`src/rtl/idma_channel_scheduler_pkg.sv`:
```
// Shared types and helpers for the iDMA channel scheduler.
package idma_channel_scheduler_pkg;

   // Burst request forwarded unchanged from a frontend channel to the backend.
   typedef struct packed {
      logic [31:0] src_addr;
      logic [31:0] dst_addr;
      logic [15:0] length;
   } idma_req_t;

   typedef enum logic [0:0] {
      ST_IDLE,
      ST_ISSUE
   } sched_state_e;

   // Width of a channel index; a single channel still needs one bit.
   function automatic int unsigned chan_id_width(input int unsigned n);
      return (n > 1) ? $clog2(n) : 1;
   endfunction

endpackage

```
`src/rtl/idma_channel_scheduler_if.sv`:
```
// Frontend-channel and backend handshake bundle of the iDMA channel scheduler.
interface idma_channel_scheduler_if #(
   parameter int unsigned NumChannels = 4
);
   import idma_channel_scheduler_pkg::*;

   idma_req_t [NumChannels-1:0] ch_req_i;
   logic      [NumChannels-1:0] ch_valid_i;
   logic      [NumChannels-1:0] ch_ready_o;
   logic      [NumChannels-1:0] ch_done_o;
   logic      [NumChannels-1:0] ch_busy_o;
   logic      [NumChannels-1:0] irq_o;
   logic      [NumChannels-1:0] irq_clr_i;
   idma_req_t                   be_req_o;
   logic                        be_valid_o;
   logic                        be_ready_i;
   logic                        be_rsp_valid_i;
   logic                        err_o;

   // Scheduler side.
   modport slave (
      input  ch_req_i, ch_valid_i, irq_clr_i, be_ready_i, be_rsp_valid_i,
      output ch_ready_o, ch_done_o, ch_busy_o, irq_o, be_req_o, be_valid_o, err_o
   );

   // Frontends/backend side.
   modport master (
      output ch_req_i, ch_valid_i, irq_clr_i, be_ready_i, be_rsp_valid_i,
      input  ch_ready_o, ch_done_o, ch_busy_o, irq_o, be_req_o, be_valid_o, err_o
   );

endinterface

```
`src/rtl/idma_rr_arbiter.sv`:
```
// Round-robin pick: first valid channel at or after the pointer, wrapping to 0.
module idma_rr_arbiter
   import idma_channel_scheduler_pkg::*;
#(
   parameter int unsigned NumChannels = 4,
   parameter int unsigned ChanIdWidth = chan_id_width(NumChannels)
) (
   input  logic [NumChannels-1:0] valid_i,
   input  logic [ChanIdWidth-1:0] ptr_i,
   output logic [NumChannels-1:0] gnt_o,
   output logic [ChanIdWidth-1:0] idx_o,
   output logic                   any_o
);

   logic [ChanIdWidth-1:0] cand;

   // Scan NumChannels candidates starting at the pointer; keep the first valid one.
   always_comb begin
      gnt_o = '0;
      idx_o = '0;
      any_o = 1'b0;
      cand  = '0;
      for (int unsigned k = 0; k < NumChannels; k++) begin
         cand = ChanIdWidth'((32'(ptr_i) + k) % NumChannels);
         if (!any_o && valid_i[cand]) begin
            any_o       = 1'b1;
            gnt_o[cand] = 1'b1;
            idx_o       = cand;
         end
      end
   end

endmodule

```
`src/rtl/idma_channel_scheduler.sv`:
```
// Shares one iDMA backend between NumChannels frontends: round-robin grant,
// registered issue stage, in-order completion tracking, done pulses and sticky IRQs.
// MaxOutstanding must be a power of two (tracker pointers wrap naturally).
module idma_channel_scheduler
   import idma_channel_scheduler_pkg::*;
#(
   parameter int unsigned NumChannels    = 4,
   parameter int unsigned MaxOutstanding = 4
) (
   input logic                     clk_i,
   input logic                     rst_i,
   idma_channel_scheduler_if.slave bus
);

   localparam int unsigned ChanIdWidth = chan_id_width(NumChannels);
   localparam int unsigned PtrWidth    = (MaxOutstanding > 1) ? $clog2(MaxOutstanding) : 1;
   localparam int unsigned CntWidth    = $clog2(MaxOutstanding + 1);

   typedef logic [ChanIdWidth-1:0] chan_idx_t;
   typedef logic [CntWidth-1:0]    cnt_t;
   typedef logic [PtrWidth-1:0]    ptr_t;

   sched_state_e state_q, state_d;
   chan_idx_t    rr_ptr_q, rr_ptr_d;
   idma_req_t    be_req_q, be_req_d;

   chan_idx_t    trk_mem_q [MaxOutstanding];
   chan_idx_t    trk_mem_d [MaxOutstanding];
   ptr_t         trk_wr_q, trk_wr_d;
   ptr_t         trk_rd_q, trk_rd_d;
   cnt_t         trk_cnt_q, trk_cnt_d;

   cnt_t         outstanding_q [NumChannels];
   cnt_t         outstanding_d [NumChannels];
   logic [NumChannels-1:0] irq_q, irq_d;
   logic         err_q, err_d;

   logic [NumChannels-1:0] arb_gnt;
   chan_idx_t    arb_idx;
   logic         arb_any;

   logic         grant;
   logic         trk_full;
   logic         trk_empty;
   logic         trk_pop;
   chan_idx_t    trk_head;
   logic [NumChannels-1:0] done;
   logic [NumChannels-1:0] busy;

   idma_rr_arbiter #(
      .NumChannels (NumChannels),
      .ChanIdWidth (ChanIdWidth)
   ) i_rr_arbiter (
      .valid_i (bus.ch_valid_i),
      .ptr_i   (rr_ptr_q),
      .gnt_o   (arb_gnt),
      .idx_o   (arb_idx),
      .any_o   (arb_any)
   );

   // Full is judged on the registered count, so a same-cycle pop does not free a slot early.
   assign trk_full  = (trk_cnt_q == cnt_t'(MaxOutstanding));
   assign trk_empty = (trk_cnt_q == '0);
   assign trk_pop   = bus.be_rsp_valid_i && !trk_empty;
   assign trk_head  = trk_mem_q[trk_rd_q];

   // Issue FSM: grant in IDLE (latching the winner's request), hold it valid in ISSUE.
   always_comb begin
      state_d  = state_q;
      rr_ptr_d = rr_ptr_q;
      be_req_d = be_req_q;
      grant    = 1'b0;
      case (state_q)
         ST_IDLE: begin
            // Reset gating keeps ch_ready_o low while reset is asserted.
            if (!rst_i && arb_any && !trk_full) begin
               grant    = 1'b1;
               be_req_d = bus.ch_req_i[arb_idx];
               rr_ptr_d = chan_idx_t'((32'(arb_idx) + 1) % NumChannels);
               state_d  = ST_ISSUE;
            end
         end
         ST_ISSUE: begin
            if (bus.be_ready_i) begin
               state_d = ST_IDLE;
            end
         end
         default: state_d = ST_IDLE;
      endcase
   end

   // Completion tracker: push granted channel id, pop the head on each backend completion.
   always_comb begin
      trk_mem_d = trk_mem_q;
      trk_wr_d  = trk_wr_q;
      trk_rd_d  = trk_rd_q;
      trk_cnt_d = trk_cnt_q;
      if (grant) begin
         trk_mem_d[trk_wr_q] = arb_idx;
         trk_wr_d            = trk_wr_q + ptr_t'(1);
      end
      if (trk_pop) begin
         trk_rd_d = trk_rd_q + ptr_t'(1);
      end
      if (grant && !trk_pop) begin
         trk_cnt_d = trk_cnt_q + cnt_t'(1);
      end else if (!grant && trk_pop) begin
         trk_cnt_d = trk_cnt_q - cnt_t'(1);
      end
   end

   // Per-channel done pulses, outstanding counters, sticky IRQs (set beats clear) and error flag.
   always_comb begin
      done          = '0;
      busy          = '0;
      outstanding_d = outstanding_q;
      irq_d         = irq_q;
      err_d         = err_q;
      for (int unsigned c = 0; c < NumChannels; c++) begin
         done[c] = trk_pop && (trk_head == chan_idx_t'(c));
         busy[c] = (outstanding_q[c] != '0);
         if (grant && arb_gnt[c] && !done[c]) begin
            outstanding_d[c] = outstanding_q[c] + cnt_t'(1);
         end else if (!(grant && arb_gnt[c]) && done[c]) begin
            outstanding_d[c] = outstanding_q[c] - cnt_t'(1);
         end
      end
      irq_d = done | (irq_q & ~bus.irq_clr_i);
      if (bus.be_rsp_valid_i && trk_empty) begin
         err_d = 1'b1;
      end
   end

   // State registers; reset discards all in-flight bookkeeping.
   always_ff @(posedge clk_i or posedge rst_i) begin
      if (rst_i) begin
         state_q       <= ST_IDLE;
         rr_ptr_q      <= '0;
         be_req_q      <= '0;
         trk_mem_q     <= '{default: '0};
         trk_wr_q      <= '0;
         trk_rd_q      <= '0;
         trk_cnt_q     <= '0;
         outstanding_q <= '{default: '0};
         irq_q         <= '0;
         err_q         <= 1'b0;
      end else begin
         state_q       <= state_d;
         rr_ptr_q      <= rr_ptr_d;
         be_req_q      <= be_req_d;
         trk_mem_q     <= trk_mem_d;
         trk_wr_q      <= trk_wr_d;
         trk_rd_q      <= trk_rd_d;
         trk_cnt_q     <= trk_cnt_d;
         outstanding_q <= outstanding_d;
         irq_q         <= irq_d;
         err_q         <= err_d;
      end
   end

   assign bus.ch_ready_o = grant ? arb_gnt : '0;
   assign bus.ch_done_o  = done;
   assign bus.ch_busy_o  = busy;
   assign bus.irq_o      = irq_q;
   assign bus.be_req_o   = be_req_q;
   assign bus.be_valid_o = (state_q == ST_ISSUE);
   assign bus.err_o      = err_q;

endmodule

```
`src/flat_wrapper.sv`:
```
// flat-port wrapper written by rule: the top's interface ports become plain ports
module idma_channel_scheduler_flat import idma_channel_scheduler_pkg::*;
#(
   parameter int unsigned NumChannels    = 4,
   parameter int unsigned MaxOutstanding = 4
)
  (clk_i, rst_i, bus_ch_req_i, bus_ch_valid_i, bus_irq_clr_i, bus_be_ready_i, bus_be_rsp_valid_i, bus_ch_ready_o, bus_ch_done_o, bus_ch_busy_o, bus_irq_o, bus_be_req_o, bus_be_valid_o, bus_err_o);
  idma_channel_scheduler_if #(.NumChannels(NumChannels)) bus_i ();
  input logic clk_i;
  input logic rst_i;
  input wire logic [$bits(bus_i.ch_req_i)-1:0] bus_ch_req_i;
  input wire logic [$bits(bus_i.ch_valid_i)-1:0] bus_ch_valid_i;
  input wire logic [$bits(bus_i.irq_clr_i)-1:0] bus_irq_clr_i;
  input wire logic [$bits(bus_i.be_ready_i)-1:0] bus_be_ready_i;
  input wire logic [$bits(bus_i.be_rsp_valid_i)-1:0] bus_be_rsp_valid_i;
  output wire logic [$bits(bus_i.ch_ready_o)-1:0] bus_ch_ready_o;
  output wire logic [$bits(bus_i.ch_done_o)-1:0] bus_ch_done_o;
  output wire logic [$bits(bus_i.ch_busy_o)-1:0] bus_ch_busy_o;
  output wire logic [$bits(bus_i.irq_o)-1:0] bus_irq_o;
  output wire logic [$bits(bus_i.be_req_o)-1:0] bus_be_req_o;
  output wire logic [$bits(bus_i.be_valid_o)-1:0] bus_be_valid_o;
  output wire logic [$bits(bus_i.err_o)-1:0] bus_err_o;
  assign bus_i.ch_req_i = bus_ch_req_i;
  assign bus_i.ch_valid_i = bus_ch_valid_i;
  assign bus_i.irq_clr_i = bus_irq_clr_i;
  assign bus_i.be_ready_i = bus_be_ready_i;
  assign bus_i.be_rsp_valid_i = bus_be_rsp_valid_i;
  assign bus_ch_ready_o = bus_i.ch_ready_o;
  assign bus_ch_done_o = bus_i.ch_done_o;
  assign bus_ch_busy_o = bus_i.ch_busy_o;
  assign bus_irq_o = bus_i.irq_o;
  assign bus_be_req_o = bus_i.be_req_o;
  assign bus_be_valid_o = bus_i.be_valid_o;
  assign bus_err_o = bus_i.err_o;
  idma_channel_scheduler #(.NumChannels(NumChannels), .MaxOutstanding(MaxOutstanding)) u_core (.clk_i(clk_i), .rst_i(rst_i), .bus(bus_i));
endmodule
```
`config.mk`:
```
export PLATFORM = asap7
export DESIGN_NAME = idma_channel_scheduler_flat
export DESIGN_NICKNAME = d
export VERILOG_FILES = /design/src/rtl/idma_channel_scheduler_pkg.sv /design/src/rtl/idma_channel_scheduler_if.sv /design/src/rtl/idma_rr_arbiter.sv /design/src/rtl/idma_channel_scheduler.sv /design/src/flat_wrapper.sv
export SDC_FILE = /design/constraint.sdc
export NUM_CORES = 1
export LEC_CHECK = 0
export BUFFER_PORTS_ARGS = -buffer_cell BUFx2_ASAP7_75t_R
export CORE_MARGIN = 0.75
export CORE_UTILIZATION = 50
export CORNER = TC
export DETAILED_ROUTE_END_ITERATION = 8
export GPL_ROUTABILITY_DRIVEN = 1
export HOLD_SLACK_MARGIN = 2.0
export PLACE_DENSITY = 0.83
export SYNTH_ARGS = -nofsm -noshare
export SYNTH_HDL_FRONTEND = slang
export SYNTH_SLANG_ARGS = --single-unit
```
`constraint.sdc`:
```
# times in ps, capacitances in fF
create_clock -name clk_i -period 1060 [get_ports clk_i]
set_input_delay 106 -clock clk_i [delete_from_list [all_inputs] [get_ports clk_i]]
set_output_delay 106 -clock clk_i [all_outputs]
set_load 5 [all_outputs]
```
==> flow_summary.yaml, run 1 <==
status:
  status: "finished, violations left"
  violations: "slew limit"
floorplan:
  rows: 58
  dieArea_um2: 297
  fp.dieW_um: 17.2
  core_region_area_um2: 246
  die_h_um: 17.2
  ioPinCount: 430
  start_util_pct: 50.2
detailed_routing:
  drt-initial-drc-count: 218
  wl_mm: 3.49
  ant_nets: 0
  detail_route.vias_per_cell: 6.89
  drc: 0
  vias: 11300
  first_pass_iters: 4
  wl_per_cell_um: 2.14
timing:
  fmax_mhz: 1600
  worst_pin_slew_ps: 348
  setup-tns-final_ps: 0
  rsz0062_at_grt: "no"
  skew_ps: 4.94
  slew_viol_final: 68
  finalSetupViolCount: 0
  period_needed_ps: 624
  hold_violations: 0
  fin_crit_sh_pct: 58.9
  maxSlewHeadroom_pct: -8.62
  hold-worst-slack_ps: 32.9
  setup_slack_ps: 436
cts:
  cts_buffers: 17
  holdBufCountCts: 0
  cts_root_buf: "BUFx4"
  htreeDepth: 4
  clk-insertion-delay-late_ps: 83
  postCtsSetupBuffers: 0
  clock_path_buffers: 2
  clock-sinks: 115
  cts_resized: 0
  cts_tree: "done"
  path_clk_slew_ps: 14
grt:
  globalRouteTotalUtil_pct: 14.0
  grt_start_max_net_pins: 161
  grt_pass1_vias: 10800
  grt_pass1_wl_mm: 5.34
  overflow: 0
setup_path:
  crit_start: "rst_i"
  reg2reg_depth: 6
  path_cells: "BUFx2 > INVx3 > OA211x2 > BUFx3 > OA211x2 > BUFx2"
  crit_family: "compound AO/OA/AOI/OAI gates"
  r2r_slack_ps: 557
  r2r-end: "u_core.bus.be_req_o[27]"
  critical_path_class: "in2out"
  cpMaxStageDelayCell: "OA211x2"
  cp_data_required_time_ps: 954
  critPathMaxStageDelay_ps: 97
  r2r_start: "u_core.rr_ptr_q[0]"
  critPathCaptureType: "output port"
  critPathMaxFanout: 66
  arrival_ps: 518
  start_kind: "input port"
  cp_num_buf_inv: 4
final_layout:
  syn_to_final_growth_pct: 31.8
  diodes: 0
  nFillCells: 1356
  final_core_util_pct: 66.2
  nets: 1836
  stdcell_area_um2: 163
  ff_latch_area_um2: 43.6
  drive_above_1_share_pct: 56.1
  multiInputGateArea_um2: 68.1
synthesis:
  syn_avg_cell_area_um2: 0.122
  synth.top_cell.area_share_pct: 35.3
  synth_top_area_cell: "DFFASRHQNx1"
  synth_common_cells: "250 x AND2x2, 176 x AO21x1, 115 x DFFASRHQNx1"
  synth_most_common_cell: "AND2x2"
  yosys_warnings: 1
  async_flop_share_pct: 100
  yosys-top-cells-area: "DFFASRHQNx1 35%, AND2x2 18%, AO21x1 12%"
  ys_seq_area_share_pct: 35.3
  yosys_register_bits: 115
  synth_area_um2: 124
  synthCells: 1016
  synth_cell_type_count: 38
  synthFlopType: "DFFASRHQNx1"
worst_hold_path:
  min_to: "u_core.bus.irq_o[0]"
  min_path_type: "in2reg"
  hp-start: "bus_irq_clr_i[0]"
  hold_depth: 2
pwr:
  cellLeakagePower_nw: 122
  power_density_nw_per_um2: 6470
  ir_drop_uv: 2480
placement:
  dp_slack_ps: 442
  port_buffers: 429
  postPlaceCellArea_um2: 157
  gp_congestion: 0.605
  dp_hpwl_mm: 2.66
job:
  cap_violations: 0
layout make-up:
class,instances,share of cell area (%)
multi-input cells,704,41.8
flip-flops and latches,115,26.8
repair buffers,438,20.0
inverters,113,3.10
tie cells,115,3.09
clock buffers,25,2.79
well taps,116,2.08
clock inverters,6,0.313
worst max-delay path by stage:
stage / slack, ps / end / depth (start not counted)
after floorplan: 319 / bus_ch_ready_o[1] / 5
final: 436 / bus_ch_ready_o[2] / 6
after global placement: 447 / u_core.bus.be_req_o[31] / 7
after detailed placement: 442 / u_core.bus.be_req_o[36] / 7
after global routing: 424 / bus_ch_ready_o[2] / 6
after CTS: 457 / bus_ch_ready_o[2] / 6
state kept, by name (all words and copies together) (netlist names):
| name | count |
|---|---|
| u_core.bus.be_req_o | 80 |
| u_core.bus.be_valid_o | 1 |
| u_core.bus.err_o | 1 |
| u_core.bus.irq_o | 4 |
| u_core.outstanding_q | 12 |
| u_core.rr_ptr_q | 2 |
| u_core.trk_cnt_q | 3 |
| u_core.trk_mem_q | 8 |
| u_core.trk_rd_q | 2 |
| u_core.trk_wr_q | 2 |
metal layers:
layer,up-vias,track usage (%),wire [um]
M1,4240,-,-
M2,5713,29.4,1110
M3,983,26.1,1560
M4,313,7.12,530
M5,2,7.05,280
M6,0,0,0
M7,-,0,0
stage by stage:
| step | total power [mW] | std cells |
|---|---|---|
| floorplan | 0.798 | 1130 |
| global placement | 0.900 | 1599 |
| detailed placement | 0.906 | 1599 |
| CTS | 1.05 | 1630 |
| global route | 1.09 | 1632 |
| finish | 1.05 | 1632 |
cell usage in the layout (no fill, tap or decap), types with 12 or more instances in the layout:
master and count:
AND2x2 250, AND3x1 13, AO21x1 175, BUFx10 19, BUFx2 432, DFFASRHQNx1 115, INVx1 109, NOR2x1 12
OA211x2 85, OR3x1 86, TIEHIx1 115, XNOR2x2 21
logic make-up after synthesis:
kind of cell              share of synthesized area, %
buffers and inverters                             9.57
other                                           0.0354
AOI/OAI and AO/OA                                 24.3
and+or+nand+nor                                   27.8
DFF                                               35.3
xor gates and xnor gates                          3.00
power by group:
group	internal [mW]	total [mW]	switching, mW	leakage, nW
Combinational	0.314	0.642	0.328	94.1
Sequential	0.231	0.268	0.0364	21.2
Clock	0.0891	0.145	0.0557	7.22
Total	0.634	1.05	0.420	122
Note: power is estimated with default switching activity, not from simulation.
==> inputs of run 2 (changes only) <==
Clock period 1060 ps to 580 ps, I/O delays scaled along.
==> run 2 against run 1 <==
- routed wire length up 1.1%
- sequential power up 83%
- critical endpoint is now u_core.bus.be_req_o[78]
- register-to-register slack worse by 490 ps
- the run now ends clean
- die area unchanged
==> flow_summary.yaml, run 2 (synthesis gave the netlist of run 1 again) <==
timing:
  skew_ps: 5.01
  hold_violations: 0
  setup-tns-final_ps: 0
  slew_viol_final: 0
  fin_crit_sh_pct: 87.9
  maxSlewHeadroom_pct: 13.6
  period_needed_ps: 510
  rsz0062_at_grt: "no"
  fmax_mhz: 1960
  finalSetupViolCount: 0
  worst_pin_slew_ps: 276
  hold-worst-slack_ps: 10.4
final_layout:
  stdcell_area_um2: 164
  instances_no_fill: 1643
  layout_common_cells: "440 x BUFx2, 250 x AND2x2, 175 x AO21x1"
  drive_above_1_share_pct: 56.5
  nets: 1846
  diodes: 0
  final_core_util_pct: 66.5
  syn_to_final_growth_pct: 32.4
  final_common_cell: "BUFx2"
  largest_reg_flops: 80
detailed_routing:
  wl_per_cell_um: 2.14
  m2Wirelength_mm: 1.12
  routed-wl-m3_mm: 1.64
  wl_mm: 3.52
  drc: 0
  first_pass_iters: 6
  detail_route.vias_per_cell: 6.79
  routed-wl-m4_um: 538
  ant_nets: 0
  vias: 11200
  drt-initial-drc-count: 263
floorplan:
  core_region_area_um2: 246
  ioPinCount: 430
  start_util_pct: 50.2
  rows: 58
  fp.dieW_um: 17.2
  dieArea_um2: 297
  die_h_um: 17.2
cts:
  postCtsSetupBuffers: 0
  path_clk_slew_ps: 14
  htreeDepth: 4
  clk-insertion-delay-late_ps: 83
  cts_tree: "done"
  cts_buffers: 17
  clock_path_buffers: 2
  cts_root_buf: "BUFx4"
  clock-sinks: 115
pwr:
  switching_share_pct: 40.3
  clkPwrFrac_pct: 13.6
  pwr-share-comb_pct: 60.9
  sequentialPowerShare_pct: 25.5
  net-switching-power_mw: 0.774
  power_density_nw_per_um2: 11700
  intPower_mw: 1.15
  ir_drop_uv: 4590
  cellLeakagePower_nw: 123
placement:
  gp_congestion: 0.610
  dp_hpwl_mm: 2.68
  postPlaceCellArea_um2: 158
  port_buffers: 429
  dpl.cell_count: 1601
grt:
  top_usage_layer: "M2"
  use_m4_pct: 7.53
  overflow: 0
  grt_pass1_vias: 11000
  globalRouteTotalUtil_pct: 14.3
  gr-usage-m3_pct: 27.9
  grt_pass1_wl_mm: 5.44
  use_m2_pct: 29.7
  grt_start_max_net_pins: 120
setup_path:
  reg2reg_depth: 7
  critPathMaxStageDelay_ps: 96
  critPathMaxFanout: 119
  critical_path_class: "reg2reg"
  r2r_start: "u_core.rr_ptr_q[1]"
  r2r_slack_ps: 70
  cp_data_required_time_ps: 654
  cpMaxStageDelayCell: "DFFASRHQNx1"
  critPathCaptureType: "register"
  path_cells: "INVx4 > AO221x1 > AO21x2 > BUFx24 > AND2x2 > OR3x1 > OA211x2"
  start_kind: "register"
  arrival_ps: 584
  r2r-end: "u_core.bus.be_req_o[78]"
status:
  status: "complete, no violations"
job:
  cap_violations: 0
worst_hold_path:
  min_path_type: "in2async"
[run 2: cell types whose count changed in the layout (fill, tap and decap cells not counted), sizes merged]
cell / before / now
BUF: 463 / 470
INV: 119 / 123
[run 2: power groups by stage]
| stage | combinational (mW) | clock (mW) | sequential [mW] |
|---|---|---|---|
| 2_1_floorplan | 0.978 | 0 | 0.479 |
| 3_3_place_gp | 1.15 | 0 | 0.492 |
| 3_5_place_dp | 1.16 | 0 | 0.495 |
| 4_1_cts | 1.17 | 0.262 | 0.490 |
| 5_1_grt | 1.22 | 0.271 | 0.498 |
| 6_report | 1.17 | 0.262 | 0.490 |
[run 2: metal layers]
layer  vias to the layer above  share of wire, %
M1                        4261                 -
M2                        5646                32
M3                         973                47
M4                         268                15
M5                           2               6.4
M6                           0                 0
M7                           -                 0
[run 2: worst max path at each step]
stage          slack (ps)                start                      end  depth (start not counted)
4_1_cts               156   u_core.trk_rd_q[0]         bus_ch_done_o[0]                          5
3_3_place_gp          153   u_core.rr_ptr_q[1]  u_core.bus.be_req_o[78]                          7
3_5_place_dp          158  u_core.trk_cnt_q[0]  u_core.bus.be_req_o[61]                          7
5_1_grt                63   u_core.rr_ptr_q[1]  u_core.bus.be_req_o[78]                          7
2_1_floorplan          91                rst_i  u_core.outstanding_q[5]                          7
6_report               70   u_core.rr_ptr_q[1]  u_core.bus.be_req_o[78]                          7
[run 2: metrics by stage]
| step | total power [mW] | setup slack (ps) |
|---|---|---|
| 2_1_floorplan | 1.46 | 91.2 |
| 3_3_place_gp | 1.64 | 153 |
| 3_5_place_dp | 1.66 | 158 |
| 4_1_cts | 1.92 | 156 |
| 5_1_grt | 1.99 | 63.3 |
| 6_report | 1.92 | 69.9 |
[run 2: repair_timing]
item                       4_1_cts  5_1_grt
hold buffers                    10        0
hold endpoints to repair         6        0
gates resized for setup          0        0
setup endpoints to repair        0        0
[run 2: layout make-up]
cell class | instances | area [um^2]
inverter | 113 | 5.04
clock inverter | 10 | 0.904
tie | 115 | 5.03
fill | 1395 | 82.4
sequential | 115 | 43.6
clock buffer | 22 | 4.14
multi-input combinational | 704 | 68.1
timing repair buffer | 448 | 33.4
tap | 116 | 3.38
[run 2: worst max-delay path, delay by kind of cell (launching register included)]
kind                   cells  cell delay, ps
and+or+nand+nor            2              93
DFF                        1              96
buffers and inverters      2              79
AOI/OAI and AO/OA          3             147
==> inputs of run 3 (changes only) <==
Clock period 580 ps to 499 ps, I/O delays scaled along.
==> run 3 against run 2 <==
- clock power rose by 13%
- via count is 1.8% higher
- register-to-register slack barely moved
- first-iteration DRC count is 0.38% higher
- routed wire length fell by 0.94%
- cell count up 0.37%
- sequential power is 16% higher
- sequential cell count unchanged
- combinational power is 16% higher
- critical endpoint is now bus_ch_ready_o[3]
- largest power group unchanged
==> flow_summary.yaml, run 3 (synthesis gave the netlist of run 1 again) <==
setup_path:
  start_kind: "register"
  critPathMaxFanout: 82
  cp_num_buf_inv: 2
  path_cells: "NAND2x1 > OA211x2 > BUFx6f > AND4x1 > BUFx2"
  arrival_ps: 391
  cpMaxStageDelayCell: "DFFASRHQNx1"
  r2r_slack_ps: 69
  r2r-end: "u_core.bus.be_req_o[57]"
  cp_data_required_time_ps: 449
  critical_path_class: "reg2out"
  r2r_start: "u_core.rr_ptr_q[1]"
  crit_family: "simple AND/OR/NAND/NOR gates"
  reg2reg_depth: 7
  critPathMaxStageDelay_ps: 82
  critPathCaptureType: "output port"
floorplan:
  start_util_pct: 50.2
  dieArea_um2: 297
  fp.dieW_um: 17.2
  ioPinCount: 430
  core_region_area_um2: 246
  rows: 58
  die_h_um: 17.2
final_layout:
  drive_above_1_share_pct: 56.6
  stdcell_area_um2: 164
  layout_common_cells: "442 x BUFx2, 250 x AND2x2, 175 x AO21x1"
  nFillCells: 1344
  diodes: 0
  syn_to_final_growth_pct: 32.5
  final_common_cell: "BUFx2"
  nets: 1852
  largest_reg_flops: 80
detailed_routing:
  drt-initial-drc-count: 264
  vias: 11300
  wl_per_cell_um: 2.12
  routed-wl-m3_mm: 1.61
  first_pass_iters: 4
  m2Wirelength_mm: 1.12
  detail_route.vias_per_cell: 6.88
  ant_nets: 0
  wl_mm: 3.49
  drc: 0
  routed-wl-m4_um: 509
cts:
  clock_path_buffers: 2
  cts_root_buf: "BUFx4"
  cts_tree: "done"
  path_clk_slew_ps: 15
  htreeDepth: 4
  clk-insertion-delay-late_ps: 82
  cts_buffers: 17
  clock-sinks: 115
  cts_resized: 0
timing:
  maxSlewHeadroom_pct: 21.0
  finalSetupViolCount: 0
  setup-tns-final_ps: 0
  hold_violations: 0
  worst_pin_slew_ps: 253
  fmax_mhz: 2270
  hold-worst-slack_ps: 7.16
  period_needed_ps: 441
  rsz0062_at_grt: "no"
  slew_viol_final: 0
  skew_ps: 4.60
  fin_crit_sh_pct: 88.4
placement:
  port_buffers: 429
  dp_hpwl_mm: 2.66
  postPlaceCellArea_um2: 158
  gp_congestion: 0.593
pwr:
  clkPwrFrac_pct: 13.4
  design_power_total_mw: 2.23
  cellLeakagePower_nw: 123
  switching_share_pct: 40.5
  ir_drop_uv: 5270
  power_density_nw_per_um2: 13600
  net-switching-power_mw: 0.902
  pwr-share-comb_pct: 61.1
  sequentialPowerShare_pct: 25.6
  intPower_mw: 1.33
status:
  status: "complete, no violations"
worst_hold_path:
  min_to: "u_core.bus.be_valid_o"
  hold_depth: 4
  min_path_type: "in2reg"
  hp-start: "bus_be_ready_i"
grt:
  grt_pass1_wl_mm: 5.36
  grt_pass1_vias: 10900
  overflow: 0
  globalRouteTotalUtil_pct: 14.0
  grt_start_max_net_pins: 120
job:
  cap_violations: 0
==> run 3: cell count changes in the layout (fill, tap and decap cells not counted), sizes merged <==
cell / change
BUF: +4
INV: +2
==> run 3: stage by stage <==
stage,utilization (%),setup slack (ps),instances
after global routing,66.5,41.5,1649
after floorplan,-,18.3,1130
after global placement,64.2,124,1604
after detailed placement,64.2,120,1604
after CTS,66.5,54.4,1649
final,66.5,57.9,1649
==> run 3: worst max path at each step <==
stage / from / endpoint / depth (start not counted)
CTS: u_core.trk_cnt_q[0] / bus_ch_ready_o[3] / 5
floorplan: rst_i / u_core.outstanding_q[5] / 7
global placement: u_core.rr_ptr_q[0] / u_core.bus.be_req_o[62] / 6
detailed placement: u_core.rr_ptr_q[0] / u_core.bus.be_req_o[65] / 6
global route: u_core.trk_cnt_q[0] / bus_ch_ready_o[3] / 5
finish: u_core.trk_cnt_q[0] / bus_ch_ready_o[3] / 5
==> run 3: power by group through the flow <==
stage	logic (mW)	clock network, mW	registers (mW)
after floorplan	1.14	0	0.557
after global placement	1.34	0	0.573
after detailed placement	1.35	0	0.576
after CTS	1.35	0.299	0.570
after global routing	1.42	0.310	0.577
final	1.36	0.297	0.570
==> run 3: repair_timing <==
item	in CTS	in global routing
hold buffers	13	0
setup buffers	0	0
hold endpoints to repair	7	0
==> run 3: final cells by class <==
cell class              instances  area [um^2]  share of cell area, %
inverters                     113         5.04                   3.08
well taps                     116         3.38                   2.07
tie cells                     115         5.03                   3.07
flip-flops and latches        115         43.6                   26.6
repair buffers                454         33.7                   20.6
multi-input cells             704         68.1                   41.6
clock buffers                  20         3.92                   2.39
clock inverters                12        0.962                  0.588
==> run 3: worst register-to-register path, stage by stage (launching register included) <==
cell and delay, ps:
DFFASRHQNx1 97, INVx4 20, AO221x1 41, AO21x2 32
BUFx10 30, AND2x2 137, OR3x1 29, OA211x2 37
==> run 3: layer usage <==
layer  GRT usage (%)  share of wire, %  vias up
M7                 0                 0        -
M6                 0                 0        2
M5              6.35               7.1        4
M4              6.69                15      282
M3              26.8                46      974
M2              29.5                32     5814
M1                 -                 -     4273
